### src/rtl/cpu_pkg.sv
// Shared constants and types for the small CPU front end.
package cpu_pkg;

   localparam int ADDR_W  = 4;
   localparam int INSTR_W = 16;
   localparam int CNT_W   = 8;

   localparam logic [3:0] OP_ADD  = 4'b0001;
   localparam logic [3:0] OP_LDI  = 4'b0110;
   localparam logic [3:0] OP_JMP  = 4'b0111;
   localparam logic [3:0] HALT_OP = 4'b1111;

   typedef enum logic {
      ST_RUN  = 1'b0,
      ST_HALT = 1'b1
   } fetch_state_t;

   function automatic logic [3:0] opcode_of(input logic [INSTR_W-1:0] instr);
      return instr[INSTR_W-1 -: 4];
   endfunction

endpackage

### src/rtl/fetch_unit.sv
// Instruction fetch: owns the PC, registers the fetched word toward decode,
// honours execute redirects and stops issuing after a HALT opcode.
//
//   state   | meaning
//   --------+-----------------------------------------------------------
//   ST_RUN  | fetching; a word is issued whenever the output slot is free
//   ST_HALT | HALT word issued; no further fetch until redirect or rst
module fetch_unit
   import cpu_pkg::*;
#(
   parameter int         P_ADDR_W  = ADDR_W,
   parameter int         P_INSTR_W = INSTR_W,
   parameter logic [3:0] P_HALT_OP = HALT_OP,
   parameter int         P_CNT_W   = CNT_W
) (
   input  logic                 clk,
   input  logic                 rst,
   output logic [P_ADDR_W-1:0]  imem_addr,
   input  logic [P_INSTR_W-1:0] imem_instr,
   output logic                 if_valid,
   input  logic                 id_ready,
   output logic [P_INSTR_W-1:0] if_instr,
   output logic [P_ADDR_W-1:0]  if_pc,
   input  logic                 redirect_valid,
   input  logic [P_ADDR_W-1:0]  redirect_target,
   output logic                 halted,
   output logic [P_CNT_W-1:0]   fetch_count
);

   fetch_state_t        state;
   logic [P_ADDR_W-1:0] pc;
   logic [P_ADDR_W-1:0] pc_next;
   logic                issue;
   logic                is_halt_word;

   assign imem_addr    = pc;
   assign is_halt_word = (imem_instr[P_INSTR_W-1 -: 4] == P_HALT_OP);
   assign issue        = (state == ST_RUN) && !redirect_valid && (!if_valid || id_ready);

   always_comb begin
      pc_next = pc;
      if (rst)
         pc_next = '0;
      else if (redirect_valid)
         pc_next = redirect_target;
      else if (issue)
         pc_next = P_ADDR_W'(pc + 1'b1);
   end

   always_ff @(posedge clk) begin
      pc <= pc_next;
      if (rst) begin
         state       <= ST_RUN;
         if_valid    <= 1'b0;
         if_instr    <= '0;
         if_pc       <= '0;
         halted      <= 1'b0;
         fetch_count <= '0;
      end else if (redirect_valid) begin
         // flush wins over a stalled decode and over a HALT word on the bus
         state    <= ST_RUN;
         halted   <= 1'b0;
         if_valid <= 1'b0;
      end else if (issue) begin
         if_instr <= imem_instr;
         if_pc    <= pc;
         if_valid <= 1'b1;
         if (fetch_count != '1)
            fetch_count <= fetch_count + 1'b1;
         if (is_halt_word) begin
            state  <= ST_HALT;
            halted <= 1'b1;
         end
      end else if (if_valid && id_ready) begin
         if_valid <= 1'b0;
      end
   end

endmodule

### config.mk
export PLATFORM = ihp-sg13g2
export DESIGN_NAME = fetch_unit
export DESIGN_NICKNAME = d
export VERILOG_FILES = /design/src/rtl/cpu_pkg.sv /design/src/rtl/fetch_unit.sv
export SDC_FILE = /design/constraint.sdc
export NUM_CORES = 1
export LEC_CHECK = 0
export BUFFER_PORTS_ARGS = -buffer_cell sg13g2_buf_1
export CORE_MARGIN = 30
export CORE_UTILIZATION = 54
export CTS_CLUSTER_SIZE = 4
export DETAILED_ROUTE_END_ITERATION = 7
export HOLD_SLACK_MARGIN = 0.12
export MAX_ROUTING_LAYER = Metal4
export PLACE_DENSITY = 0.86
export SETUP_SLACK_MARGIN = 0.2
export SLEW_MARGIN = 10
export SYNTH_ARGS = -nofsm -noshare
export SYNTH_HDL_FRONTEND = slang
export SYNTH_SLANG_ARGS = --single-unit
export TNS_END_PERCENT = 10
### constraint.sdc
create_clock -name clk -period 2.7 [get_ports clk]
set_input_delay 0.54 -clock clk [delete_from_list [all_inputs] [get_ports clk]]
set_output_delay 0.54 -clock clk [all_outputs]
set_load 0.05 [all_outputs]
### ihp-sg13g2_excerpts/config.mk
# From ihp-sg13g2/config.mk (excerpt)
# The design's config.mk overrides what is set with ?=.
export DONT_USE_CELLS += \
sg13g2_lgcp_1 \
sg13g2_sighold \
sg13g2_slgcp_1 \
sg13g2_dfrbp_2
export IO_PLACER_V ?= Metal2
export IO_PLACER_H ?= Metal3
export CORE_MARGIN ?= 17.5
export PLACE_DENSITY ?= 0.65
export MIN_ROUTING_LAYER    ?= Metal2
export MAX_ROUTING_LAYER    ?= Metal5
### ihp-sg13g2_excerpts/tech.lef
# From ihp-sg13g2/lef/sg13g2_tech.lef (excerpt)
LAYER Metal1
  TYPE ROUTING ;
  DIRECTION HORIZONTAL ;
  PITCH 0.42 ;
  WIDTH 0.16 ;
END Metal1
LAYER Metal2
  TYPE ROUTING ;
  DIRECTION VERTICAL ;
  PITCH 0.48 ;
  WIDTH 0.20 ;
END Metal2
LAYER Metal3
  TYPE ROUTING ;
  DIRECTION HORIZONTAL ;
  PITCH 0.42 ;
  WIDTH 0.20 ;
END Metal3
LAYER Metal4
  TYPE ROUTING ;
  DIRECTION VERTICAL ;
  PITCH 0.48 ;
  WIDTH 0.20 ;
END Metal4
LAYER Metal5
  TYPE ROUTING ;
  DIRECTION HORIZONTAL ;
  PITCH 0.42 ;
  WIDTH 0.20 ;
END Metal5
# From ihp-sg13g2/lef/sg13g2_stdcell.lef (excerpt)
SITE CoreSite
  CLASS CORE ;
  SIZE 0.48 BY 3.78 ;
END CoreSite
### ihp-sg13g2_excerpts/setRC.tcl
# From ihp-sg13g2/setRC.tcl (excerpt)
# kohm/um and pF/um, for estimates until the routed wires are extracted.
set_layer_rc -layer Metal2 -resistance 2.53519E-03 -capacitance 1.69121E-04
set_layer_rc -layer Metal3 -resistance 1.54329E-03 -capacitance 1.82832E-04
set_layer_rc -layer Metal4 -resistance 6.31424E-04 -capacitance 1.66454E-04
set_layer_rc -layer Metal5 -resistance 6.84051E-04 -capacitance 8.57431E-05
set_wire_rc -signal -resistance 2.07259E-03 -capacitance 1.73072E-04
set_wire_rc -clock -resistance 2.48603E-03 -capacitance 1.44812E-04
### ihp-sg13g2_excerpts/cells.lib
/* Parts of the Liberty data used for synthesis and timing (excerpt, values as in the source). It
   holds, for a selection of cell families, the type with the most total area after synthesis of the
   first run. Some cells of the worst setup path after layout of the first run are included. Some of
   that path's arcs have their delay table, with only the index points near the path's slews and
   loads. The other tables are samples, cut to their first index points. Everything else is left
   out. */
/* ihp-sg13g2/lib/sg13g2_stdcell_typ_1p20V_25C.lib */
library (sg13g2_stdcell_typ_1p20V_25C) {
  delay_model : table_lookup;
  capacitive_load_unit (1,pf);
  leakage_power_unit : "1pW";
  time_unit : "1ns";
  voltage_unit : "1V";
  input_threshold_pct_fall : 50;
  input_threshold_pct_rise : 50;
  nom_temperature : 25;
  nom_voltage : 1.2;
  output_threshold_pct_fall : 50;
  output_threshold_pct_rise : 50;
  slew_lower_threshold_pct_fall : 20;
  slew_lower_threshold_pct_rise : 20;
  slew_upper_threshold_pct_fall : 80;
  slew_upper_threshold_pct_rise : 80;
  operating_conditions (sg13g2_stdcell_typ_1p20V_25C) {
    process : 1;
    temperature : 25;
    voltage : 1.2;
  }
  power_lut_template (POWER_7x7ds1) {
    variable_1 : input_transition_time;
    variable_2 : total_output_net_capacitance;
  }
  lu_table_template (TIMING_DELAY_7x7ds1) {
    variable_1 : input_net_transition;
    variable_2 : total_output_net_capacitance;
  }
  power_lut_template (passive_POWER_7x1ds1) {
    variable_1 : input_transition_time;
  }
  cell (sg13g2_a21oi_1) {
    area : 9.072;
    cell_leakage_power : 114.477;
    pin (Y) {
      direction : "output";
      function : "!((A1*A2)+B1)";
      max_capacitance : 0.3;
      timing () {
        related_pin : "A2";
        timing_sense : negative_unate;
        timing_type : combinational;
        cell_fall (TIMING_DELAY_7x7ds1) {
          index_1 ("0.0186, 0.0966");
          index_2 ("0.001, 0.0234, 0.039");
          values ( \
            "0.0437264, 0.138243, 0.202253", \
            "0.0725252, 0.175583, 0.240124" \
          );
        }
      }
    }
    pin (A1) {
      direction : "input";
      capacitance : 0.00301392;
    }
    pin (A2) {
      direction : "input";
      capacitance : 0.00304949;
    }
    pin (B1) {
      direction : "input";
      capacitance : 0.00287829;
    }
  }
  cell (sg13g2_buf_1) {
    area : 7.2576;
    pin (X) {
      direction : "output";
      function : "A";
      max_capacitance : 0.3;
      timing () {
        related_pin : "A";
        timing_sense : positive_unate;
        timing_type : combinational;
        cell_rise (TIMING_DELAY_7x7ds1) {
          index_1 ("0.0186, 0.0966");
          index_2 ("0.001, 0.0234");
          values ( \
            "0.0497009, 0.115315", \
            "0.0829743, 0.149228" \
          );
        }
        cell_fall (TIMING_DELAY_7x7ds1) {
          index_1 ("0.0966, 0.174, 0.3294");
          index_2 ("0.0234, 0.039, 0.0648");
          values ( \
            "0.142136, 0.177085, 0.234525", \
            "0.163464, 0.198522, 0.256115", \
            "0.194589, 0.229552, 0.287209" \
          );
        }
      }
    }
    pin (A) {
      direction : "input";
      capacitance : 0.00226339;
    }
  }
  cell (sg13g2_dfrbpq_1) {
    area : 48.9888;
    cell_leakage_power : 510.516;
    pin (Q) {
      direction : "output";
      function : "IQ";
      max_capacitance : 0.3;
    }
    pin (CLK) {
      direction : "input";
      capacitance : 0.00276968;
      internal_power () {
        rise_power (passive_POWER_7x1ds1) {
          index_1 ("0.0186, 0.0966, 0.174");
          values ( \
            "0.0110468, 0.0106605, 0.0106869" \
          );
        }
      }
    }
    pin (D) {
      direction : "input";
      capacitance : 0.00141962;
    }
    pin (RESET_B) {
      direction : "input";
      capacitance : 0.00508666;
    }
    ff (IQ,IQN) {
      clear : "RESET_B'";
      clocked_on : "CLK";
      next_state : "D";
    }
  }
  cell (sg13g2_nand2_1) {
    area : 7.2576;
    cell_leakage_power : 81.2456;
    pin (Y) {
      direction : "output";
      function : "!(A*B)";
      max_capacitance : 0.3;
      timing () {
        related_pin : "B";
        timing_sense : negative_unate;
        timing_type : combinational;
        cell_rise (TIMING_DELAY_7x7ds1) {
          index_1 ("0.0966, 0.174");
          index_2 ("0.001, 0.0234");
          values ( \
            "0.0522366, 0.133473", \
            "0.0659379, 0.1681" \
          );
        }
      }
      internal_power () {
        related_pin : "B";
        rise_power (POWER_7x7ds1) {
          index_1 ("0.0186, 0.0966");
          index_2 ("0.001, 0.0234, 0.039");
          values ( \
            "0.00191815, 0.00206323, 0.00203896", \
            "0.00176814, 0.00192937, 0.00193448" \
          );
        }
      }
    }
    pin (A) {
      direction : "input";
      capacitance : 0.00288593;
    }
    pin (B) {
      direction : "input";
      capacitance : 0.00297812;
    }
  }
  cell (sg13g2_nand2b_1) {
    area : 9.072;
    pin (Y) {
      direction : "output";
      function : "!(!A_N*B)";
      max_capacitance : 0.3;
      timing () {
        related_pin : "A_N";
        timing_sense : positive_unate;
        timing_type : combinational;
        cell_rise (TIMING_DELAY_7x7ds1) {
          index_1 ("0.0186, 0.0966");
          index_2 ("0.001, 0.0234");
          values ( \
            "0.0520899, 0.117563", \
            "0.0854411, 0.151485" \
          );
        }
      }
    }
    pin (A_N) {
      direction : "input";
      capacitance : 0.00224218;
    }
    pin (B) {
      direction : "input";
      capacitance : 0.00302537;
    }
  }
  cell (sg13g2_nor2_1) {
    area : 7.2576;
    cell_leakage_power : 82.9235;
    pin (Y) {
      direction : "output";
      function : "!(A+B)";
      max_capacitance : 0.3;
    }
    pin (A) {
      direction : "input";
      capacitance : 0.00304068;
    }
    pin (B) {
      direction : "input";
      capacitance : 0.00291906;
    }
  }
}
==> After elaboration in Yosys (flattened, before gate mapping) <==
Cells that the tools add are included.
{ "word_totals": {"regBits": 34, "in_bits": 24, "out_inout_bits": 34, "word_cells": 28} }
{ "classes": {"add_sub_neg": 2, "n_eq_ne": 2, "muxes": 4, "bitwise": 2, "n_reduce_logical": 12} }
{ "op_table": {"columns": ["op", "count"], "rows": [
  ["adder 8 x 1 -> 8 bit (second input constant)", 1],
  ["2-to-1 mux 4 bit", 2],
  ["!= test 8 bit (second input constant)", 1],
  ["adder 4 x 1 -> 4 bit (second input constant)", 1],
  ["== test 4 bit (second input constant)", 1],
  ["AND reduction 2 bit", 2],
  ["nonzero test 2 bit", 2],
  ["logical AND 1 bit", 3],
  ["AND reduction 3 bit", 1],
  ["logical NOT 1 bit", 2],
  ["2-to-1 mux 1 bit", 2],
  ["inverter 1 bit", 2],
  ["OR reduction 2 bit", 1],
  ["logical OR 1 bit", 1]
]} }

==> Logic depth before layout (Yosys ltp) <==
Gate-level depths: netlist of the first run.
{ "logic_depth": {"word_depth": 5, "ltp_mapped": 6, "mapped_depth_nobuf": 4} }

==> Worst setup path after synthesis of the first run <==
No wires, ideal clock.
{ "synth_timing": {"path_type": "input to register", "from": "in id_ready", "to": "reg fetch_count[3]", "setup_time_ns": 0.122, "t_arrival_ns": 1.129, "required_ns": 2.578, "path_slack_ns": 1.449, "cell_stages": 4, "n_path_buf": 0, "path_cell_list": "nor2b_1 nor3_2 and4_1 mux2_1"} }
{ "synth_via": {"elab_chain_len": 3} }
{ "synth_lines": {"columns": ["item", "line", "source"], "rows": [
  ["from (decl)", "fetch_unit.sv:21", "input logic id_ready,"],
  ["logical OR 1 bit", "fetch_unit.sv:38", "assign issue = (state == ST_RUN) && !redirect_valid && (!if_valid || id_ready);"],
  ["logical AND 1 bit", "fetch_unit.sv:38", null],
  ["AND reduction 3 bit (no source line)", null, null],
  ["to (signal assigned)", "fetch_unit.sv:69", "fetch_count <= fetch_count + 1'b1;"],
  ["to (decl)", "fetch_unit.sv:27", "output logic [P_CNT_W-1:0] fetch_count"]
]} }
Every way passes these cells.
A chain may end at the register's enable or synchronous reset.

==> Worst setup path in the final report of the first run <==
{ "layout_timing": {"from": "in id_ready", "to": "reg if_instr[4]"} }
{ "layout_via": {"elab_chain_len": 3} }
{ "layout_lines": {"columns": ["item", "line", "source"], "rows": [
  ["logical OR 1 bit", "fetch_unit.sv:38", null],
  ["logical AND 1 bit", "fetch_unit.sv:38", null],
  ["AND reduction 2 bit (no source line)", null, null],
  ["to (signal assigned)", "fetch_unit.sv:65", "if_instr <= imem_instr;"],
  ["to (decl)", "fetch_unit.sv:22", "output logic [P_INSTR_W-1:0] if_instr,"]
]} }
Every way passes these cells.

==> Cells and area after synthesis of the first run, for the excerpt's cell types <==
{ "synth_cell_usage": {"columns": ["cell_type", "count", "area_um2"], "rows": [
  ["dfrbpq_1", 34, 1665.6],
  ["nand2_1", 43, 312.1],
  ["a21oi_1", 31, 281.2],
  ["nor2_1", 7, 50.8],
  ["buf_1", 4, 29.0],
  ["nand2b_1", 2, 18.1],
  ["types not in the excerpt (19)", 45, 491.7],
  ["total", 166, 2848.6]
]} }

==> Cell delays on the worst setup path of the routed design of the first run <==
With extracted wires. A load is pins plus wire; the timer also models wire resistance, so a delay can differ from the table's value at that load.
{ "layout_path_start": {"path_type": "input to register", "port_arrival_ns": 0.5400} }
{ "layout_path_arcs": {"columns": ["cell_type", "pins", "edges", "wire_delay_in_ns", "in_slew_ns", "fanout", "load_cap_pF", "arc_delay_ns", "t_out_ns"], "rows": [
  ["buf_1", "A->X", "rise->rise", 0.0000, 0.0001, 2, 0.0074, 0.0603, 0.6004],
  ["nand2b_1", "A_N->Y", "rise->rise", 0.0001, 0.0381, 6, 0.0226, 0.1234, 0.7239],
  ["nand3b_1", "C->Y", "rise->fall", 0.0002, 0.1052, 8, 0.0360, 0.3051, 1.0292],
  ["buf_1", "A->X", "fall->fall", 0.0003, 0.3133, 8, 0.0308, 0.2076, 1.2371],
  ["buf_1", "A->X", "fall->fall", 0.0003, 0.1036, 8, 0.0327, 0.1645, 1.4019],
  ["nand2_1", "B->Y", "fall->rise", 0.0006, 0.1071, 1, 0.0063, 0.0739, 1.4764],
  ["a21oi_1", "A2->Y", "rise->fall", 0.0001, 0.0537, 1, 0.0026, 0.0637, 1.5402]
]} }
{ "layout_path_end": {"t_arrival_ns": 1.5402, "required_ns": 2.7979, "path_slack_ns": 1.2577} }

==> flow_summary.ini, run 1 <==
[status]
status = completed

[placement]
place_ws_ps = 1000
io_buffers = 57
placedCellCount = 258
place.gp.congestion = 0.632
hpwl_mm = 5.05

[floorplanning]
rows = 19
tapCellCount = 0
die_h_um = 133
dieWidth_um = 133
core_area_um2 = 5170
io_pins = 58
start_util = 0.551
die-area_um2 = 17600

[clock_tree]
clock-sinks = 34
cts_htree_levels = 3
postCtsHoldBufs = 0
cts.clk_slew.worst_paths_ps = 40
cts_made_buffers = 9
root_buffer = buf_4
clockBufferDepth = 2
cts_setup_buffers = 0
cts_resized = 0
clk_latency_ps = 220
cts_tree = built

[critical_path]
worstPathMaxFanout = 8
cpMaxStageDelayCell = nand3b_1
path_cells = buf_1 -> nand2b_1 -> nand3b_1 -> buf_1 -> buf_1 -> nand2_1 -> a21oi_1
startpoint = id_ready
cp.required_ps = 2800
critPathCaptureType = flip-flop
reg2reg_setup_slack_ps = 1470
reg2reg_to = if_instr[11]$_SDFFE_PP0P_
critPathMostFrequentCell = buf_1
start_kind = input pin
crit_arrival_ps = 1540
critical_path_class = in2reg
timing.rr.start = if_valid$_SDFFE_PP0P_
crit_path_end = if_instr[4]$_SDFFE_PP0P_
ff2ff_path_depth = 6
crit_path_max_incr_delay_ps = 310

[layout]
final_util = 0.710
nFillCells = 248
mostFrequentLayoutCell = buf_1
drive_gt1_frac = 0.0403
diodes = 0
stdcell_count = 273
final_cell_mix = buf_1 (67), nand2_1 (43), dfrbpq_1 (34), tiehi (34), a21oi_1 (31)
syn_to_final_growth_pct = 28.9
layout.nets = 293

[yosys]
yosys_warnings = 1
ys_types = 25
synthCells = 166
syn_area_um2 = 2850
synth_seq_cells = 34
avgSynthCellArea_um2 = 17.2
yosysSeqAreaShare = 0.585

[grt]
use_metal2 = 0.132
use_metal4 = 0
grt_first_pass_wirelength_mm = 9.42
grt_pass1_vias = 1463
metal3_usage = 0.0710
track_usage = 0.0680
antenna_found_initial = 0
grt_max_degree = 9
grt_overflow = 0
grt.busiest_layer = Metal2

[detailed_routing]
wl_mm = 6.09
viasPerCell = 5.05
vias = 1379
drtIter0Drc = 53
ant_nets = 0
drtPass1Iterations = 5
drt-wirelength-per-cell_um = 22.3
drt_drc_violations_left = 0

[min_path]
hold_class = reg2reg

[power]
irDropWorstVdd_mv = 2.40
powerDensity_nw_per_um2 = 292
leakage_nw = 109

[timing]
fanout_violations = 0
worst_pin_slew_ps = 313
period_share = 0.534
skew_ps = 1.98
tns_ps = 0
layout_min_cycle_time_ps = 1440
hold_violations = 0
setup_viol = 0
max_freq_ghz = 0.693
rsz0062_at_grt = no
drv_slew = 0
fin_hold_ws_ps = 299
layout_setup_ws_ps = 1260
relSlewSlack = 0.875

[job]
max_cap_violations = 0
[layout make-up]
cell class	instances	area, um^2	area share
Sequential cell	34	1670	0.454
Multi-Input combinational cell	120	1090	0.298
Timing Repair Buffer	67	486	0.132
Tie cell	34	247	0.0672
Clock buffer	9	131	0.0356
Clock inverter	6	32.7	0.00889
Inverter	3	16.3	0.00445
[sequential cells by signal (all words and copies together), names as in the netlist]
signal / cells
state: 1
if_instr: 16
if_valid: 1
imem_addr: 4
if_pc: 4
fetch_count: 8
[how the worst min path moves through the flow]
stage	startpoint	to	slack, ps	cells past startpoint
2_1_floorplan	if_instr[0]$_SDFFE_PP0P_	if_instr[0]$_SDFFE_PP0P_	420	2
3_3_place_gp	if_instr[8]$_SDFFE_PP0P_	if_instr[8]$_SDFFE_PP0P_	280	2
3_5_place_dp	if_instr[15]$_SDFFE_PP0P_	if_instr[15]$_SDFFE_PP0P_	290	2
4_1_cts	if_instr[15]$_SDFFE_PP0P_	if_instr[15]$_SDFFE_PP0P_	300	2
5_1_grt	if_instr[13]$_SDFFE_PP0P_	if_instr[13]$_SDFFE_PP0P_	310	2
6_report	if_instr[3]$_SDFFE_PP0P_	if_instr[3]$_SDFFE_PP0P_	300	2
[worst max-delay path, delay by kind of cell]
family          cells  cell delay [ps]
simple gates        3              500
buf+inv             3              430
compound gates      1               60
[cell usage after synthesis]
library cell / count / area share
dfrbpq_1: 34 / 0.58
nor3_2: 1 / 0.0057
nor4_2: 1 / 0.0076
a21oi_1: 31 / 0.099
nor2b_1: 4 / 0.013
o21ai_1: 5 / 0.016
xor2_1: 1 / 0.0051
and2_1: 2 / 0.0064
mux2_1: 2 / 0.013
nand2_1: 43 / 0.11
nand2b_1: 2 / 0.0064
tiehi: 1 / 0.0025
buf_2: 4 / 0.013
or2_1: 1 / 0.0032
nor2_1: 7 / 0.018
nand4_1: 3 / 0.011
nand3b_1: 2 / 0.0089
buf_1: 4 / 0.010
nor3_1: 4 / 0.013
and4_1: 3 / 0.015
xnor2_1: 2 / 0.010
and3_1: 3 / 0.013
nand3_1: 2 / 0.0064
nor4_1: 1 / 0.0038
inv_1: 3 / 0.0057
[cells by family (layout without fill, tap and decap cells)]
| group | Yosys count | in the layout | synth area share |
|---|---|---|---|
| buffers and inverters | 11 | 85 | 0.0287 |
| XOR/XNOR | 3 | 3 | 0.0153 |
| AO/OA/AOI/OAI | 36 | 36 | 0.115 |
| other | 1 | 34 | 0.00255 |
| multiplexers | 2 | 2 | 0.0127 |
| AND/OR/NAND/NOR | 79 | 79 | 0.241 |
| flip-flops | 34 | 34 | 0.585 |
[through the flow]
stage	instance area [um^2]	power, mW
final	3670	1.07
after global routing	3670	1.11
after CTS	3670	1.08
after detailed placement	3510	0.835
after global placement	3510	0.833
after floorplan	3090	0.802
[layer usage]
metal / up-vias / part of all wire / wire length, um
Metal1: 765 / - / -
Metal2: 588 / 0.58 / 3550
Metal3: 26 / 0.40 / 2420
Metal4: 0 / 0.020 / 119
Metal5: - / 0 / 0
[power by group]
group          total (mW)  internal [mW]  switching [mW]
Sequential          0.718          0.708         0.00961
Combinational       0.109         0.0283          0.0803
Clock               0.247          0.129           0.119
Total                1.07          0.865           0.209
Power figures use the tool's default switching activity.
==> run 2: changes to the inputs <==
Settings changed: ABC_AREA set to 1, CORE_UTILIZATION 54 to 46, PLACE_DENSITY 0.86 to 0.78.
Clock period 2.7 ns to 1.3 ns, I/O delays scaled along.
==> flow_summary.ini, run 2 <==
[clock_tree]
cts_tree = built
clk_latency_ps = 220
cts_htree_levels = 3
clock-sinks = 34
cts.clk_slew.worst_paths_ps = 40
cts_resized = 0
root_buffer = buf_4
clockBufferDepth = 2
cts_made_buffers = 9

[layout]
multiInputGateArea_um2 = 971
nFillCells = 337
drive_gt1_frac = 0.0657
syn_to_final_growth_pct = 31.8
final_util = 0.635
layout.nets = 308
register_area_um2 = 1670
largest_register_ff_count = 16
mostFrequentLayoutCell = buf_1
top_regs = if_instr (16), fetch_count (8)
diodes = 0
final_cell_mix = buf_1 (72), a21oi_1 (34), tiehi (34)
regMostFlops = if_instr

[yosys]
synth_area_leaders = dfrbpq_1 (58%), a21oi_1 (11%), o21ai_1 (5.4%)
ys.flop_type = dfrbpq_1
ys_types = 20
synth_seq_cells = 34
yosysSeqAreaShare = 0.585
yosys.area.top_type_share = 0.585
synthCells = 175
syn_area_um2 = 2850
synth_top_area_cell = dfrbpq_1
yosys_warnings = 1
synth_common_cells = a21oi_1 (34), dfrbpq_1 (34), inv_1 (27)
avgSynthCellArea_um2 = 16.3

[timing]
max_freq_ghz = 0.991
hold_violations = 0
tns_ps = 0
drv_slew = 0
setup_viol = 0
relSlewSlack = 0.907
period_share = 0.776
fanout_violations = 0
rsz0062_at_grt = yes
layout_min_cycle_time_ps = 1010
worst_pin_slew_ps = 232
skew_ps = 4.93

[grt]
grt_pass1_vias = 1382
grt_max_degree = 9
track_usage = 0.0605
metal3_usage = 0.0707
use_metal4 = 0
grt_overflow = 0
use_metal2 = 0.108
antenna_found_initial = 0
grt_first_pass_wirelength_mm = 9.19
grt.busiest_layer = Metal2

[floorplanning]
rows = 20
tapCellCount = 0
core_area_um2 = 5910
start_util = 0.482
io_pins = 58
die-area_um2 = 19200
die_h_um = 139
dieWidth_um = 139

[critical_path]
reg2reg_to = if_instr[6]$_SDFFE_PP0P_
startpoint = state$_SDFFE_PP0P_
worstPathMaxFanout = 7
reg2reg_setup_slack_ps = 290
crit_path_end = if_instr[6]$_SDFFE_PP0P_
start_kind = flip-flop
timing.rr.start = state$_SDFFE_PP0P_
critPathCaptureType = flip-flop
cp.required_ps = 1400
ff2ff_path_depth = 7
critical_path_class = reg2reg
crit_arrival_ps = 1110

[detailed_routing]
wl_mm = 6.17
drt-wirelength-per-cell_um = 21.4
ant_nets = 0
drtPass1Iterations = 4
vias = 1345
drtIter0Drc = 43
viasPerCell = 4.65
drt_drc_violations_left = 0

[min_path]
hold_depth = 3
hold_class = in2reg

[power]
seqPwrFrac = 0.655
p_switching_mw = 0.477
combPwrFrac = 0.117
powerDensity_nw_per_um2 = 615
p_total_mw = 2.31
irDropWorstVdd_mv = 2.93
pwr-share-clk = 0.228
leakage_nw = 147
switching_share = 0.206
p_int_mw = 1.83

[job]
max_cap_violations = 0

[placement]
io_buffers = 57
hpwl_mm = 5.22
place.gp.congestion = 0.668

[status]
status = completed
run 2: cell types whose count changed after synthesis, sizes merged, moves of 2 or more:
cell | before | now
mux2 | 2 | 0
a22oi | 0 | 3
and2 | 2 | 0
inv | 3 | 27
nand2 | 43 | 20
and3 | 3 | 0
nand3 | 2 | 6
a21oi | 31 | 34
and4 | 3 | 0
o21ai | 5 | 17
nor4 | 2 | 0
run 2: logic make-up after synthesis:
family,synth area share
and+or+nand+nor,0.136
AOI/OAI and AO/OA,0.179
xor gates and xnor gates,0.0255
other,0.00255
DFF,0.585
buffers and inverters,0.0720
run 2: final cells by class:
cell class,instances,share of cell area
sequential,34,0.445
multi-input combinational,105,0.258
timing repair buffer,73,0.146
tie,34,0.0657
inverter,27,0.0391
clock buffer,10,0.0367
clock inverter,6,0.00870
run 2: power by group through the flow:
stage | Sequential (mW) | Combinational [mW] | Clock, mW
2_1_floorplan | 1.63 | 0.0868 | 0
4_1_cts | 1.51 | 0.276 | 0.544
5_1_grt | 1.52 | 0.298 | 0.585
6_report | 1.51 | 0.271 | 0.528
3_3_place_gp | 1.53 | 0.273 | 0
3_5_place_dp | 1.53 | 0.276 | 0
run 2: layer usage:
layer	wire length (um)	part of all wire	vias to the layer above
Metal2	3330	0.54	551
Metal5	0	0	-
Metal3	2830	0.46	6
Metal1	-	-	788
Metal4	17	0.0028	0
run 2: critical path, cell delays in order, from the launching register on:
cell	delay [ps]
dfrbpq_1	200
nor2_1	70
nand2_1	100
buf_2	130
buf_1	130
buf_1	120
o21ai_1	100
a21oi_1	50
run 2: how the worst min path moves through the flow:
stage                              start                          end
2_1_floorplan                        rst  fetch_count[5]$_SDFFE_PP0P_
3_3_place_gp   if_instr[11]$_SDFFE_PP0P_    if_instr[11]$_SDFFE_PP0P_
3_5_place_dp   if_instr[14]$_SDFFE_PP0P_    if_instr[14]$_SDFFE_PP0P_
6_report              redirect_target[0]    imem_addr[0]$_SDFFE_PP0P_
5_1_grt               redirect_target[0]    imem_addr[0]$_SDFFE_PP0P_
4_1_cts               redirect_target[0]    imem_addr[0]$_SDFFE_PP0P_
run 2: through the flow:
stage | instance area (um^2) | hold WS [ps] | instances | setup WS, ps
2_1_floorplan | 3100 | 316 | 208 | 203
3_3_place_gp | 3580 | 273 | 272 | 180
3_5_place_dp | 3580 | 279 | 272 | 151
4_1_cts | 3750 | 220 | 288 | 222
5_1_grt | 3760 | 223 | 289 | 186
6_report | 3760 | 222 | 289 | 291
run 2: timing repair:
item	CTS	global route
hold buffers	0	0
setup buffers	0	1
hold endpoints to repair	0	0
endpoints found under the setup margin	0	7
==> run 3: changes to the inputs <==
Clock period 1.3 ns to 0.9 ns, I/O delays scaled along.
==> flow_summary.ini, run 3 (synthesis gave the netlist of run 2 again) <==
[clock_tree]
clk_latency_ps = 220
cts_tree = built
cts_made_buffers = 9
clockBufferDepth = 2
cts.clk_slew.worst_paths_ps = 40
root_buffer = buf_4
postCtsHoldBufs = 0
cts_htree_levels = 3
clock-sinks = 34

[layout]
regMostFlops = if_instr
drive_gt1_frac = 0.347
syn_to_final_growth_pct = 63.4
layout.nets = 327
mostFrequentLayoutCell = buf_1
diodes = 0
top_regs = if_instr (16), fetch_count (8)
nFillCells = 242
largest_register_ff_count = 16
final_cell_mix = buf_1 (41), buf_8 (36), tiehi (34)

[detailed_routing]
ant_nets = 0
vias = 1519
wl_mm = 7.37
drt_drc_violations_left = 0
viasPerCell = 4.93
drt-wirelength-per-cell_um = 23.9
drtIter0Drc = 72
drtPass1Iterations = 4

[floorplanning]
core_area_um2 = 5910
start_util = 0.482
dieWidth_um = 139
tapCellCount = 0
die_h_um = 139
rows = 20
io_pins = 58
die-area_um2 = 19200

[power]
irDropWorstVdd_mv = 4.09
switching_share = 0.211
powerDensity_nw_per_um2 = 777
pwr-share-clk = 0.218
leakage_nw = 126
p_total_mw = 3.62
p_switching_mw = 0.764
p_int_mw = 2.85
combPwrFrac = 0.167
seqPwrFrac = 0.615

[placement]
hpwl_mm = 5.47
io_buffers = 57
place.gp.congestion = 0.665

[status]
violations = setup timing
status = finished, violations left

[timing]
rsz0062_at_grt = yes
drv_slew = 0
period_share = 1.00
layout_setup_ws_ps = -4.21
layout_min_cycle_time_ps = 904
tns_ps = -4.21
skew_ps = 5.87
fanout_violations = 0
worst_pin_slew_ps = 213
max_freq_ghz = 1.11
hold_violations = 0
relSlewSlack = 0.915
setup_viol = 1

[min_path]
hold_class = in2reg
hold_start = redirect_target[0]

[job]
max_cap_violations = 0

[grt]
grt_first_pass_wirelength_mm = 11.1
grt_overflow = 0
grt_pass1_vias = 1589
track_usage = 0.0736
antenna_found_initial = 0
grt_max_degree = 9

[critical_path]
worstPathMaxFanout = 5
start_kind = flip-flop
crit_arrival_ps = 1000
timing.rr.start = fetch_count[1]$_SDFFE_PP0P_
startpoint = fetch_count[1]$_SDFFE_PP0P_
critical_path_class = reg2reg
critPathCaptureType = flip-flop
cp.required_ps = 990
## run 3: area by class of cell
type / instances / area [um^2] / area share
clock inverter: 6 / 32.7 / 0.00701
tie: 34 / 247 / 0.0530
inverter: 27 / 154 / 0.0331
sequential: 34 / 1720 / 0.370
timing repair buffer: 92 / 1350 / 0.291
clock buffer: 10 / 138 / 0.0296
multi-input combinational: 105 / 1010 / 0.216
## run 3: final timing paths
check	to	slack, ps	cells after the start
hold reg to reg	if_instr[14]$_SDFFE_PP0P_	300	2
setup reg to reg	fetch_count[3]$_SDFFE_PP0P_	-4	7
hold / removal	imem_addr[0]$_SDFFE_PP0P_	140	3
setup / recovery	fetch_count[3]$_SDFFE_PP0P_	-4	7
## run 3: repair_timing
action                     CTS  global route
setup buffers                3             0
setup endpoints to repair   67            67
pin swaps                    4             2
resized for setup          140            14
## run 3: through the flow
stage	area, um^2	std cells	hold slack [ps]	worst slack, ps	utilization
global placement	3740	289	273	-25.2	0.633
CTS	4590	308	130	-1.09	0.776
global route	4660	308	129	-96.3	0.787
finish	4660	308	141	-4.21	0.787
floorplan	3100	208	236	-197	-
detailed placement	3740	289	277	-58.1	0.633
## run 3: metal layers
| layer | global-route usage | vias to the layer above | wire (um) |
|---|---|---|---|
| Metal1 | - | 834 | - |
| Metal2 | 0.138 | 667 | 4180 |
| Metal3 | 0.0806 | 18 | 3090 |
| Metal4 | 0 | 0 | 91 |
| Metal5 | - | - | 0 |
## run 3: power groups by stage
stage                     sequential, mW  combinational, mW  clock, mW
after floorplan                     2.35              0.125          0
after global placement              2.20              0.425          0
after detailed placement            2.20              0.432          0
after CTS                           2.22              0.590      0.798
after global routing                2.23              0.645      0.875
final                               2.22              0.604      0.787
## run 3: worst max-delay path, stage by stage (launching register included)
cell and delay (ps):
dfrbpq_2 190, nand2_2 60, nor3_2 100, nand4_1 110, buf_4 120, nand2_2 60
nand2_1 70, a21oi_2 60
